==> config.mk <==
export PLATFORM = asap7
export DESIGN_NAME = mkmif_burst_core
export DESIGN_NICKNAME = d
export VERILOG_FILES = /design/src/rtl/mkmif_pkg.sv /design/src/rtl/mkmif_spi_byte.sv /design/src/rtl/mkmif_burst_core.sv
export SDC_FILE = /design/constraint.sdc
export NUM_CORES = 1
export LEC_CHECK = 0
export BUFFER_PORTS_ARGS = -buffer_cell BUFx2_ASAP7_75t_R
export CAP_MARGIN = 20
export CORE_UTILIZATION = 55
export CORNER = BC
export CTS_CLUSTER_DIAMETER = 20
export DETAILED_ROUTE_END_ITERATION = 6
export PLACE_DENSITY = 0.78
export SETUP_SLACK_MARGIN = 30.0
export SLEW_MARGIN = 20
export SYNTH_ARGS = -nofsm -noshare
export SYNTH_HDL_FRONTEND = slang
export SYNTH_HIERARCHICAL = 1
export SYNTH_MINIMUM_KEEP_SIZE = 0
export SYNTH_SLANG_ARGS = --single-unit
==> constraint.sdc <==
# times in ps, capacitances in fF
create_clock -name clk -period 650 [get_ports clk]
set_input_delay 32.5 -clock clk [delete_from_list [all_inputs] [get_ports clk]]
set_output_delay 32.5 -clock clk [all_outputs]
set_load 0.5 [all_outputs]
==> src/rtl/mkmif_pkg.sv <==
// Shared encodings for the MKMIF burst core: op codes, 23K SRAM command bytes, FSM states.
package mkmif_pkg;

    localparam logic [1:0] OP_READ    = 2'd0;
    localparam logic [1:0] OP_WRITE   = 2'd1;
    localparam logic [1:0] OP_ZEROISE = 2'd2;
    localparam logic [1:0] OP_RSVD    = 2'd3;

    localparam logic [7:0] CMD_READ         = 8'h03;
    localparam logic [7:0] CMD_WRITE        = 8'h02;
    localparam logic [7:0] CMD_WRMR         = 8'h01;
    localparam logic [7:0] SEQ_MODE_NO_HOLD = 8'h41;

    typedef enum logic [2:0] {
        StInit,
        StIdle,
        StCmd,
        StAddr,
        StData,
        StGap,
        StFinish
    } state_e;

    // A zero divisor would stall the shifter forever; treat it as the fastest rate.
    function automatic logic [15:0] eff_div(input logic [15:0] d);
        return (d == 16'd0) ? 16'd1 : d;
    endfunction

endpackage

==> src/rtl/mkmif_spi_byte.sv <==
// Byte-level SPI mode-0 shifter: owns SCLK timing, MSB-first shift out and sample in.
module mkmif_spi_byte
    import mkmif_pkg::*;
(
    input  logic        clk,
    input  logic        reset_n,
    input  logic        cs_en_i,
    input  logic        start_i,
    input  logic [7:0]  tx_byte_i,
    input  logic [15:0] divisor_i,
    input  logic        spi_do_i,
    output logic        sclk_o,
    output logic        cs_n_o,
    output logic        di_o,
    output logic        busy_o,
    output logic        byte_done_o,
    output logic [7:0]  rx_byte_o
);

    logic [15:0] div;
    logic [15:0] cnt_q;
    logic [2:0]  bit_q;
    logic [7:0]  sh_q;
    logic [7:0]  rx_q;
    logic        busy_q;
    logic        sclk_q;
    logic        di_q;
    logic        half_end;

    assign div      = eff_div(divisor_i);
    assign half_end = busy_q && (cnt_q >= div - 16'd1);

    // Asserted in the last clk of the byte so the core can chain the next start seamlessly.
    assign byte_done_o = half_end && sclk_q && (bit_q == 3'd7);

    always_ff @(posedge clk or negedge reset_n) begin
        if (!reset_n) begin
            cnt_q  <= '0;
            bit_q  <= '0;
            sh_q   <= '0;
            rx_q   <= '0;
            busy_q <= 1'b0;
            sclk_q <= 1'b0;
            di_q   <= 1'b0;
        end else if (start_i) begin
            cnt_q  <= '0;
            bit_q  <= '0;
            sh_q   <= tx_byte_i;
            di_q   <= tx_byte_i[7];
            busy_q <= 1'b1;
            sclk_q <= 1'b0;
        end else if (busy_q) begin
            if (half_end) begin
                cnt_q  <= '0;
                sclk_q <= ~sclk_q;
                if (!sclk_q) begin
                    rx_q <= {rx_q[6:0], spi_do_i};
                end else begin
                    bit_q <= bit_q + 3'd1;
                    sh_q  <= {sh_q[6:0], 1'b0};
                    di_q  <= sh_q[6];
                    if (bit_q == 3'd7) begin
                        busy_q <= 1'b0;
                    end
                end
            end else begin
                cnt_q <= cnt_q + 16'd1;
            end
        end
    end

    assign sclk_o    = sclk_q;
    assign cs_n_o    = ~cs_en_i;
    assign di_o      = di_q;
    assign busy_o    = busy_q;
    assign rx_byte_o = rx_q;

endmodule

==> src/rtl/mkmif_burst_core.sv <==
// MKMIF burst core: sequences INIT, CMD, ADDR and DATA bytes for a 23K serial SRAM in
// sequential mode, with streaming write/read words and a zero-fill operation.
module mkmif_burst_core
    import mkmif_pkg::*;
#(
    parameter int unsigned DATA_BYTES = 4,
    parameter int unsigned ADDR_WIDTH = 16,
    parameter int unsigned LEN_WIDTH  = 8
) (
    input  logic                    clk,
    input  logic                    reset_n,
    output logic                    spi_sclk,
    output logic                    spi_cs_n,
    input  logic                    spi_do,
    output logic                    spi_di,
    input  logic [15:0]             sclk_div,
    input  logic                    op_valid,
    output logic                    op_ready,
    input  logic [1:0]              op,
    input  logic [ADDR_WIDTH-1:0]   addr,
    input  logic [LEN_WIDTH-1:0]    len,
    input  logic                    wr_valid,
    output logic                    wr_ready,
    input  logic [8*DATA_BYTES-1:0] wr_data,
    output logic                    rd_valid,
    output logic [8*DATA_BYTES-1:0] rd_data,
    output logic                    done,
    output logic                    error
);

    localparam int unsigned DW = 8 * DATA_BYTES;
    localparam int unsigned AB = ADDR_WIDTH / 8;

    state_e                state_q, state_d;
    logic [1:0]            op_q, op_d;
    logic [ADDR_WIDTH-1:0] addr_q, addr_d;
    logic [LEN_WIDTH-1:0]  words_q, words_d;
    logic [2:0]            idx_q, idx_d;
    logic [2:0]            rx_cnt_q, rx_cnt_d;
    logic [16:0]           gap_q, gap_d;
    logic [DW-1:0]         tx_word_q, tx_word_d;
    logic [DW-1:0]         rx_acc_q, rx_acc_d;
    logic [DW-1:0]         rd_data_q, rd_data_d;
    logic                  cs_q, cs_d;
    logic                  err_q, err_d;
    logic                  init_q, init_d;
    logic                  data_byte_q, data_byte_d;
    logic                  rd_valid_q, rd_valid_d;

    logic          start;
    logic [7:0]    tx_byte;
    logic          busy;
    logic          byte_done;
    logic [7:0]    rx_byte;
    logic          launch;
    logic          wr_take;
    logic [DW-1:0] rx_next;
    logic [16:0]   gap_last;

    mkmif_spi_byte u_spi_byte (
        .clk         (clk),
        .reset_n     (reset_n),
        .cs_en_i     (cs_q),
        .start_i     (start),
        .tx_byte_i   (tx_byte),
        .divisor_i   (sclk_div),
        .spi_do_i    (spi_do),
        .sclk_o      (spi_sclk),
        .cs_n_o      (spi_cs_n),
        .di_o        (spi_di),
        .busy_o      (busy),
        .byte_done_o (byte_done),
        .rx_byte_o   (rx_byte)
    );

    // Next byte may go out when the shifter is idle or finishing its current byte.
    assign launch   = cs_q && (!busy || byte_done);
    assign rx_next  = (rx_acc_q << 8) | DW'(rx_byte);
    assign gap_last = {eff_div(sclk_div), 1'b0} - 17'd1;

    always_comb begin
        state_d     = state_q;
        op_d        = op_q;
        addr_d      = addr_q;
        words_d     = words_q;
        idx_d       = idx_q;
        rx_cnt_d    = rx_cnt_q;
        gap_d       = gap_q;
        tx_word_d   = tx_word_q;
        rx_acc_d    = rx_acc_q;
        rd_data_d   = rd_data_q;
        cs_d        = cs_q;
        err_d       = err_q;
        init_d      = init_q;
        data_byte_d = data_byte_q;
        rd_valid_d  = 1'b0;
        start       = 1'b0;
        tx_byte     = 8'h00;
        wr_take     = 1'b0;

        if (byte_done && data_byte_q && (op_q == OP_READ)) begin
            if (rx_cnt_q == 3'(DATA_BYTES - 1)) begin
                rd_data_d  = rx_next;
                rd_valid_d = 1'b1;
                rx_cnt_d   = '0;
            end else begin
                rx_acc_d = rx_next;
                rx_cnt_d = rx_cnt_q + 3'd1;
            end
        end

        unique case (state_q)
            StInit: begin
                if (!cs_q) begin
                    cs_d = 1'b1;
                end else if (launch) begin
                    if (idx_q == 3'd0) begin
                        start   = 1'b1;
                        tx_byte = CMD_WRMR;
                        idx_d   = 3'd1;
                    end else if (idx_q == 3'd1) begin
                        start   = 1'b1;
                        tx_byte = SEQ_MODE_NO_HOLD;
                        idx_d   = 3'd2;
                    end else begin
                        cs_d    = 1'b0;
                        gap_d   = '0;
                        init_d  = 1'b1;
                        state_d = StGap;
                    end
                end
            end
            StIdle: begin
                if (op_valid) begin
                    op_d     = op;
                    addr_d   = addr;
                    words_d  = len;
                    idx_d    = '0;
                    rx_cnt_d = '0;
                    rx_acc_d = '0;
                    if ((len == '0) || (op == OP_RSVD)) begin
                        err_d   = 1'b1;
                        state_d = StFinish;
                    end else begin
                        err_d   = 1'b0;
                        cs_d    = 1'b1;
                        state_d = StCmd;
                    end
                end
            end
            StCmd: begin
                if (launch) begin
                    start   = 1'b1;
                    tx_byte = (op_q == OP_READ) ? CMD_READ : CMD_WRITE;
                    idx_d   = '0;
                    state_d = StAddr;
                end
            end
            StAddr: begin
                if (launch) begin
                    start   = 1'b1;
                    tx_byte = 8'(addr_q >> (8 * (AB - 1 - 32'(idx_q))));
                    if (idx_q == 3'(AB - 1)) begin
                        idx_d   = '0;
                        state_d = StData;
                    end else begin
                        idx_d = idx_q + 3'd1;
                    end
                end
            end
            StData: begin
                if (launch) begin
                    if (words_q == '0) begin
                        cs_d    = 1'b0;
                        gap_d   = '0;
                        state_d = StGap;
                    end else begin
                        if (idx_q != 3'd0) begin
                            start     = 1'b1;
                            tx_byte   = tx_word_q[DW-1 -: 8];
                            tx_word_d = tx_word_q << 8;
                        end else if (op_q == OP_WRITE) begin
                            // Without a word the core holds CS low with SCLK parked.
                            if (wr_valid) begin
                                wr_take   = 1'b1;
                                start     = 1'b1;
                                tx_byte   = wr_data[DW-1 -: 8];
                                tx_word_d = wr_data << 8;
                            end
                        end else begin
                            start     = 1'b1;
                            tx_word_d = '0;
                        end
                        if (start) begin
                            if (idx_q == 3'(DATA_BYTES - 1)) begin
                                idx_d   = '0;
                                words_d = words_q - 1'b1;
                            end else begin
                                idx_d = idx_q + 3'd1;
                            end
                        end
                    end
                end
            end
            StGap: begin
                if (gap_q >= gap_last) begin
                    init_d  = 1'b0;
                    state_d = init_q ? StIdle : StFinish;
                end else begin
                    gap_d = gap_q + 17'd1;
                end
            end
            StFinish: begin
                err_d   = 1'b0;
                state_d = StIdle;
            end
            default: state_d = StInit;
        endcase

        if (start) begin
            data_byte_d = (state_q == StData);
        end
    end

    always_ff @(posedge clk or negedge reset_n) begin
        if (!reset_n) begin
            state_q     <= StInit;
            op_q        <= OP_READ;
            addr_q      <= '0;
            words_q     <= '0;
            idx_q       <= '0;
            rx_cnt_q    <= '0;
            gap_q       <= '0;
            tx_word_q   <= '0;
            rx_acc_q    <= '0;
            rd_data_q   <= '0;
            cs_q        <= 1'b0;
            err_q       <= 1'b0;
            init_q      <= 1'b0;
            data_byte_q <= 1'b0;
            rd_valid_q  <= 1'b0;
        end else begin
            state_q     <= state_d;
            op_q        <= op_d;
            addr_q      <= addr_d;
            words_q     <= words_d;
            idx_q       <= idx_d;
            rx_cnt_q    <= rx_cnt_d;
            gap_q       <= gap_d;
            tx_word_q   <= tx_word_d;
            rx_acc_q    <= rx_acc_d;
            rd_data_q   <= rd_data_d;
            cs_q        <= cs_d;
            err_q       <= err_d;
            init_q      <= init_d;
            data_byte_q <= data_byte_d;
            rd_valid_q  <= rd_valid_d;
        end
    end

    assign op_ready = (state_q == StIdle);
    assign done     = (state_q == StFinish);
    assign error    = done && err_q;
    assign wr_ready = wr_take;
    assign rd_valid = rd_valid_q;
    assign rd_data  = rd_data_q;

endmodule

==> metrics.cfg, run 1 <==
[clock_tree]
cts_buffer_depth=2
postCtsSetupBuffers=0
ctsHtreeMaxLevel=4
worstSkewPairLatency_ps=66
numCtsBuffers=17
root_buffer=BUFx4
clk_pin_slew_ps=19
cts-resized-gates=0
cts_tree=done
cts.sinks=174

[logic_synthesis]
synthCells=1183
synthAdderAreaFrac=0.00164
avgSynthCellArea_um2=0.135
yosysSeqAreaShare=0.413
synth-simple-area-share=0.222
ys_ff_latch=174
synth_compound_area_frac=0.261
synth_comb_area_leader=compound AO/OA/AOI/OAI gates
netlist_area_um2=160
yosysWarnings=33
synth_xor_area_frac=0.0211
ys_types=47

[detailed_routing]
drc=0
via_per_inst=7.48
wl_per_cell_um=2.00
drt_iter0_drc=432
first_pass_iters=4
num_vias=12403
routed_wirelength_um=3330
ant_nets=0

[status]
status=finished, final reports clean

[grt]
gr-total-overflow=0
grt_max_degree=91
grt_pass1_wl_um=5360
grt_util_all_layers=0.111
grt_pass1_vias=11080

[cells_and_area]
antenna_cells=0
fillers=1462
drive_gt1_frac=0.345
layout_commonest_cell=BUFx2
layout_common_cells=BUFx2 (207), DFFASRHQNx1 (174), TIEHIx1 (174), INVx1 (158), OA21x2 (98)
nNetsFinal=1601
final_area_um2=189
areaGrowthSynthToFinish_pct=18.0

[sta]
slew_viol_final=0
finClkSkew_ps=5.86
fin_crit_ps=580
rsz0062_at_grt=no
period_share=0.893
fin_setup_tns_ps=0
worst_slew_pin_slew_ps=188
clock.fmax_ghz=1.72
setup_viol_count_final=0
worst_slew_margin_rel=0.414
finalHoldViolCount=0
fin_hold_ws_ps=2.65

[critical_path]
path_max_fanout=10
worstSetupPathType=reg2reg
worstPathArrival_ps=631
critPathLaunchType=flop
rr_worst_depth=22
crit_required_ps=701
end_kind=flop

[power]
powerDensity_nw_per_um2=8540
peakVddDrop_uv=3910
power.leakage_nw=95.1

[placement]
dpl-instance-area_um2=175
io_buffers=118
place_hpwl_um=2250
place.gp.congestion=0.574

[worst_hold_path]
hold_depth=4
hold_class=in2reg

[floorplanning]
num_io_pins=119
die_h_um=19.0
rows=62
die_w_um=19.0
core-area_um2=285
start_util=0.561
dieArea_um2=363

[flow_run]
max_cap_viol_count=0

[state kept, by name, summed over array words and instances (netlist names), 8 cells and up]
signal and cells:
rd_data 32, addr_q 16, rx_acc_q 24, u_spi_byte/cnt_q 16, words_q 8, gap_q 17, u_spi_byte/rx_byte_o 8, tx_word_q 24
[layer usage]
layer  wire (um)  up-vias  GRT usage  share of wire
M1             -     4632          -              -
M2          1210     6811      0.268           0.36
M3          1660      872      0.220           0.50
M4           360       88     0.0293           0.11
M5            91        0     0.0273          0.027
M6             0        0          0              0
M7             0        -          0              0
[repair_timing]
| item | in CTS | in global routing |
|---|---|---|
| endpoints found under the setup margin | 0 | 0 |
| hold endpoints to repair | 91 | 3 |
| hold buffers | 86 | 3 |
[critical path, stage by stage, from the launching register on]
cell,delay [ps]
DFFASRHQNx1,62
OR3x1,28
AO221x1,20
OA211x2,26
AO32x1,24
OA211x2,23
OR4x1,27
OA211x2,26
OR3x1,26
INVx1,8
INVx1,10
AOI21x1,22
OA211x2,25
OR2x6,20
INVx2,6
AO21x1,20
OR4x1,34
OR3x1,31
OR3x1,30
OR3x1,30
OR3x1,26
XNOR2x2,22
AND3x1,17
[final timing paths]
path,start,end,slack [ps]
worst max-delay path,u_spi_byte/cnt_q[0],u_spi_byte/cnt_q[15],70
worst min-delay path,wr_data[8],tx_word_q[16],3
min in group asynchronous,reset_n,rx_acc_q[6],5
max in group asynchronous,reset_n,words_q[7],572
worst min register to register,data_byte_q,data_byte_q,40
worst max register to register,u_spi_byte/cnt_q[0],u_spi_byte/cnt_q[15],70
[cells in the mapped netlist (all sizes together)]
cell type  instances  area [um2]
OA31               1       0.219
AOI22              2       0.292
AO222              7        1.22
BUF               70        5.98
OA22               4       0.583
AO21              94        8.22
DFFASRHQN        174        66.0
AND2              51        4.52
MAJ                2       0.262
AND4              10        1.02
OA211             45        5.25
OR2               23        2.01
NAND2             93        8.14
OAI22              5       0.729
OR3               53        4.64
OA33               1       0.146
AOI211             4       0.700
OAI21             21        2.45
AO22              14        1.94
NAND3              3       0.481
NOR3               5       0.802
OA21              98        10.0
NOR2              49        4.34
OR4               25        2.57
AO221             24        3.54
AO32              23        2.76
AO211              6        1.40
INV              159        6.95
XOR2               7        1.12
AOI221             1       0.204
OR5                6       0.714
XNOR2             14        2.25
AND5               5       0.583
AND3              65        5.72
AOI21             17        1.98
TIEHI              2      0.0875
[logic make-up (layout without fill, tap and decap cells)]
logic type | count (synthesis) | in the layout
compound gates | 367 | 367
xor+xnor | 21 | 21
fa+ha+maj | 2 | 2
buf+inv | 229 | 409
flops | 174 | 174
other cells | 2 | 174
simple gates | 388 | 388
[layout make-up]
| type | count | area (um2) | area share |
|---|---|---|---|
| sequential | 174 | 66.0 | 0.350 |
| inverter | 159 | 6.97 | 0.0370 |
| tap | 124 | 3.62 | 0.0192 |
| clock buffer | 20 | 3.85 | 0.0204 |
| timing repair buffer | 218 | 16.4 | 0.0867 |
| tie | 174 | 7.61 | 0.0404 |
| clock inverter | 12 | 3.34 | 0.0177 |
| multi-input combinational | 778 | 80.9 | 0.429 |
[where the power goes]
part	switching, mW	internal, mW
sequential	0.103	0.479
clock	0.184	0.184
combinational	0.340	0.319
total	0.627	0.983
[stage by stage]
| stage | cells | util | setup slack [ps] | total power, mW |
|---|---|---|---|---|
| 5_1_grt | 1659 | 0.662 | 50.9 | 1.66 |
| 6_report | 1659 | 0.662 | 69.8 | 1.61 |
| 3_5_place_dp | 1538 | 0.614 | 24.8 | 1.23 |
| 2_1_floorplan | 1355 | - | 30.1 | 1.16 |
| 3_3_place_gp | 1537 | 0.613 | 31.0 | 1.22 |
| 4_1_cts | 1656 | 0.662 | 71.3 | 1.61 |
No activity file was read; power rests on OpenSTA's default activity.
==> inputs of run 2 (changes only) <==
--- a/config.mk
+++ b/config.mk
@@ -5,6 +5,7 @@
 export SDC_FILE = /design/constraint.sdc
 export NUM_CORES = 1
 export LEC_CHECK = 0
+export ABC_AREA = 1
 export BUFFER_PORTS_ARGS = -buffer_cell BUFx2_ASAP7_75t_R
 export CAP_MARGIN = 20
 export CORE_UTILIZATION = 55
==> metrics.cfg, run 2 <==
[sta]
fin_crit_ps=524
fin_ws_ps=126
worst_slew_margin_rel=0.338
fin_setup_tns_ps=0
fin_hold_ws_ps=0.738
finalHoldViolCount=0
worst_slew_pin_slew_ps=212
slew_viol_final=0
finClkSkew_ps=4.41
setup_viol_count_final=0
period_share=0.806
rsz0062_at_grt=no
clock.fmax_ghz=1.91

[clock_tree]
clk_pin_slew_ps=14
cts_tree=done
cts_buffer_depth=2
worstSkewPairLatency_ps=64
cts-resized-gates=0
ctsHtreeMaxLevel=4
cts.sinks=174
numCtsBuffers=17
root_buffer=BUFx4

[flow_run]
max_cap_viol_count=0

[critical_path]
ff2ff_setup_slack_ps=136
worstSetupPathType=in2reg
r2r-end=u_spi_byte/cnt_q[8]
path_max_fanout=9
end_kind=flop
cpMostUsedCell=NOR2x1
worstPathArrival_ps=569
cp_top_family=simple AND/OR/NAND/NOR gates
r2r-start=u_spi_byte/cnt_q[0]
crit_required_ps=695
crit_path_max_incr_delay_ps=41
crit_path_start=sclk_div[6]
critPathSlowestCell=AOI21x1
rr_worst_depth=27
cp.buffers_inverters=4
critPathLaunchType=primary input

[cells_and_area]
drive_gt1_frac=0.229
final_core_util=0.651
antenna_cells=0
layout_commonest_cell=INVx1
fin_cells=1859
fillers=1599
nNetsFinal=1795
areaGrowthSynthToFinish_pct=16.2
largest_register_ffs=32
layout_common_cells=INVx1 (223), BUFx2 (203), DFFASRHQNx1 (174), TIEHIx1 (174), NOR2x1 (162)

[detailed_routing]
drt_iter0_drc=399
ant_nets=0
via_per_inst=6.87
num_vias=12771
drc=0
wl_per_cell_um=1.85
first_pass_iters=4
routed_wirelength_um=3440

[logic_synthesis]
ys_ff_latch=174
ys_types=40
synth.area.top_cells=DFFASRHQNx1 (38%), NOR2x1 (8.1%), NAND2x1 (8.0%)
synth_top_flop_cell=DFFASRHQNx1
yosys-top-cells-count=INVx1 (223), DFFASRHQNx1 (174), NOR2x1 (162), NAND2x1 (160), AO21x1 (113)
synth_most_common_cell=INVx1
synth_top_cell_area_share=0.376
yosysSeqAreaShare=0.376
netlist_area_um2=175
avgSynthCellArea_um2=0.128
yosysWarnings=33
synth_top_area_cell=DFFASRHQNx1
ys_async_sr_fraction=1.00
synthCells=1368

[grt]
grt_pass1_wl_um=5630
grt_util_all_layers=0.108
grt_pass1_vias=11862
gr-total-overflow=0
grt_max_degree=123

[floorplanning]
dieArea_um2=394
die_w_um=19.9
num_io_pins=119
core-area_um2=313
start_util=0.561
die_h_um=19.9
rows=65

[placement]
io_buffers=118
post-place-ws_ps=69.4
place_hpwl_um=2510
place_inst=1741
place.gp.congestion=0.580

[power]
pwr-share-seq=0.346
peakVddDrop_uv=3230
power_switching_mw=0.785
powerDensity_nw_per_um2=9010
p_comb_frac=0.459
swShare=0.428
clockPowerShare=0.195
power.leakage_nw=103
internal_power_mw=1.05

[worst_hold_path]
hold_class=in2async

[status]
status=finished, final reports clean

[run 2: worst max path at each step]
stage                     endpoint  slack (ps)  depth (start not counted)
5_1_grt        u_spi_byte/cnt_q[8]         106                         29
4_1_cts        u_spi_byte/cnt_q[8]         131                         29
3_3_place_gp   u_spi_byte/cnt_q[8]          77                         29
6_report       u_spi_byte/cnt_q[8]         126                         29
3_5_place_dp   u_spi_byte/cnt_q[8]          69                         29
2_1_floorplan  u_spi_byte/cnt_q[8]         101                         31
[run 2: layout make-up]
type                       count  area (um2)  area share
clock buffer                  20        4.07      0.0200
clock inverter                12        1.82     0.00895
inverter                     229        10.1      0.0497
multi-input combinational    907        94.5       0.464
sequential                   174        66.0       0.324
tap                          130        3.79      0.0186
tie                          174        7.61      0.0374
timing repair buffer         213        15.8      0.0778
[run 2: logic make-up (layout without fill, tap and decap cells)]
family,Yosys count,in the layout,share of synthesized area
flip-flops,174,174,0.376
AND/OR/NAND/NOR,522,522,0.289
XOR/XNOR,37,37,0.0342
adder cells (fa/ha/maj),5,5,0.00374
buffers and inverters,285,474,0.0845
AO/OA/AOI/OAI,343,343,0.212
other,2,174,0.000499
[run 2: routing by layer]
| metal | track usage | wire length, um | vias to the layer above |
|---|---|---|---|
| M3 | 0.220 | 1720 | 761 |
| M2 | 0.265 | 1290 | 7010 |
| M6 | 0 | 0 | 0 |
| M5 | 0.0185 | 61 | 0 |
| M1 | - | - | 4930 |
| M7 | 0 | 0 | - |
| M4 | 0.0255 | 367 | 70 |
[run 2: timing repair]
item                                   4_1_cts  5_1_grt
endpoints found under the hold margin      108        1
setup buffers                                0        0
hold buffers                                85        1
[run 2: worst min-delay path: cells and delay by family]
| family | cells | cell delay [ps] |
|---|---|---|
| buf+inv | 3 | 48 |
[run 2: power groups by stage]
stage               Sequential (mW)  Clock (mW)  Combinational [mW]
global placement              0.640           0               0.814
detailed placement            0.643           0               0.824
global route                  0.644       0.373               0.883
floorplan                     0.615           0               0.773
finish                        0.635       0.358               0.843
CTS                           0.635       0.361               0.839
[run 2: metrics by stage]
stage | total power, mW | area [um2]
3_3_place_gp | 1.45 | 191
3_5_place_dp | 1.47 | 192
2_1_floorplan | 1.39 | 183
5_1_grt | 1.90 | 204
6_report | 1.84 | 204
4_1_cts | 1.84 | 204
==> inputs of run 3 (changes only) <==
==> constraint.sdc (replaced) <==
# times in ps, capacitances in fF
create_clock -name clk -period 480 [get_ports clk]
set_input_delay 24 -clock clk [delete_from_list [all_inputs] [get_ports clk]]
set_output_delay 24 -clock clk [all_outputs]
set_load 0.5 [all_outputs]
==> metrics.cfg, run 3 (synthesized netlist as in run 2, its figures left out) <==
[critical_path]
worstPathArrival_ps=483
worstSetupPathType=reg2reg
critPathLaunchType=flop
r2r-end=u_spi_byte/cnt_q[10]
crit_path_start=u_spi_byte/cnt_q[0]
crit_required_ps=528
cp-endpoint=u_spi_byte/cnt_q[10]
path_max_fanout=9
cpMostUsedCell=NAND2x1
end_kind=flop
ff2ff_setup_slack_ps=45
rr_worst_depth=28
r2r-start=u_spi_byte/cnt_q[0]
crit_path_max_incr_delay_ps=52
critPathSlowestCell=DFFASRHQNx1

[placement]
dpl-instance-area_um2=194
place_hpwl_um=2540
place_inst=1762
place.gp.congestion=0.596
io_buffers=118
post-place-ws_ps=-8.87

[cells_and_area]
nNetsFinal=1874
drive_gt1_frac=0.267
fin_cells=1938
final_area_um2=210
antenna_cells=0
layout_common_cells=BUFx2 (247), INVx1 (219), DFFASRHQNx1 (174), TIEHIx1 (174), NOR2x1 (160)
largest_register_ffs=32
areaGrowthSynthToFinish_pct=19.9
layout_commonest_cell=BUFx2

[sta]
fin_ws_ps=45.3
setup_viol_count_final=0
period_share=0.906
clock.fmax_ghz=2.30
fin_hold_ws_ps=1.59
worst_slew_pin_slew_ps=162
worst_slew_margin_rel=0.494
slew_viol_final=0
finClkSkew_ps=5.14
rsz0062_at_grt=no
fin_crit_ps=435
finalHoldViolCount=0

[power]
power.leakage_nw=109
peakVddDrop_uv=5360
powerDensity_nw_per_um2=12200

[detailed_routing]
first_pass_iters=4
wl_per_cell_um=1.86
routed_wirelength_um=3600
via_per_inst=6.80
ant_nets=0
drc=0
num_vias=13173
drt_iter0_drc=313

[clock_tree]
cts_tree=done
clk_pin_slew_ps=13
root_buffer=BUFx4
cts.sinks=174
worstSkewPairLatency_ps=64
cts_buffer_depth=2
numCtsBuffers=17
ctsHtreeMaxLevel=4

[grt]
grt_pass1_wl_um=5860
grt_pass1_vias=12253
grt_util_all_layers=0.113
gr-total-overflow=0
grt_max_degree=67

[floorplanning]
rows=65
start_util=0.561
die_h_um=19.9
num_io_pins=119
die_w_um=19.9
dieArea_um2=394
core-area_um2=313

[flow_run]
max_cap_viol_count=0

[status]
status=finished, final reports clean

[worst_hold_path]
hold_class=in2async

[run 3: cell types whose count changed in the layout (fill, tap and decap cells not counted), sizes merged]
cell / before / now
BUF: 233 / 311
INV: 238 / 239
[run 3: final cells by class]
class	instances	area (um2)
inverters	229	10.2
clock buffers	19	3.83
clock inverters	13	1.88
tie cells	174	7.61
flip-flops and latches	174	66.0
repair buffers	292	22.2
multi-input cells	907	94.8
fillers	1596	102
well taps	130	3.79
[run 3: where the power goes]
part           internal (mW)  leakage [nW]  switching (mW)
registers              0.691          18.7           0.168
logic                  0.540          85.7           0.694
clock network          0.244          4.63           0.229
total                   1.47           109            1.09
[run 3: worst min-delay path by stage]
stage	endpoint	from	cells past startpoint	slack, ps
2_1_floorplan	addr_q[0]	reset_n	0	7
3_3_place_gp	u_spi_byte/rx_byte_o[7]	u_spi_byte/rx_byte_o[6]	1	37
3_5_place_dp	u_spi_byte/rx_byte_o[0]	spi_do	3	38
4_1_cts	words_q[3]	len[3]	5	0.6
5_1_grt	op_q[0]	reset_n	3	-0.04
6_report	op_q[0]	reset_n	3	2
[run 3: through the flow]
step | utilization | TNS [ps] | total power, mW
2_1_floorplan | - | -2.82 | 1.89
5_1_grt | 0.672 | 0 | 2.65
6_report | 0.672 | 0 | 2.57
3_5_place_dp | 0.620 | -45.5 | 2.01
3_3_place_gp | 0.619 | -4.52 | 1.98
4_1_cts | 0.668 | 0 | 2.53
[run 3: timing repair]
item                       in CTS  in global routing
resized for setup               0                  1
hold buffers                  129                  1
setup endpoints to repair       0                 26
hold endpoints to repair      109                  1
setup buffers                   0                 14
[run 3: routing by layer]
metal	vias up	track usage	wire length, um
M6	0	0	0
M7	-	0	0
M5	0	0.0211	70
M2	7190	0.271	1330
M3	815	0.235	1830
M4	78	0.0253	366
M1	5090	-	-
[run 3: critical path: cells and delay by family (launching register included)]
kind            cells  cell delay [ps]
compound gates      6               74
flops               1               52
buf+inv             4               51
simple gates       18              236
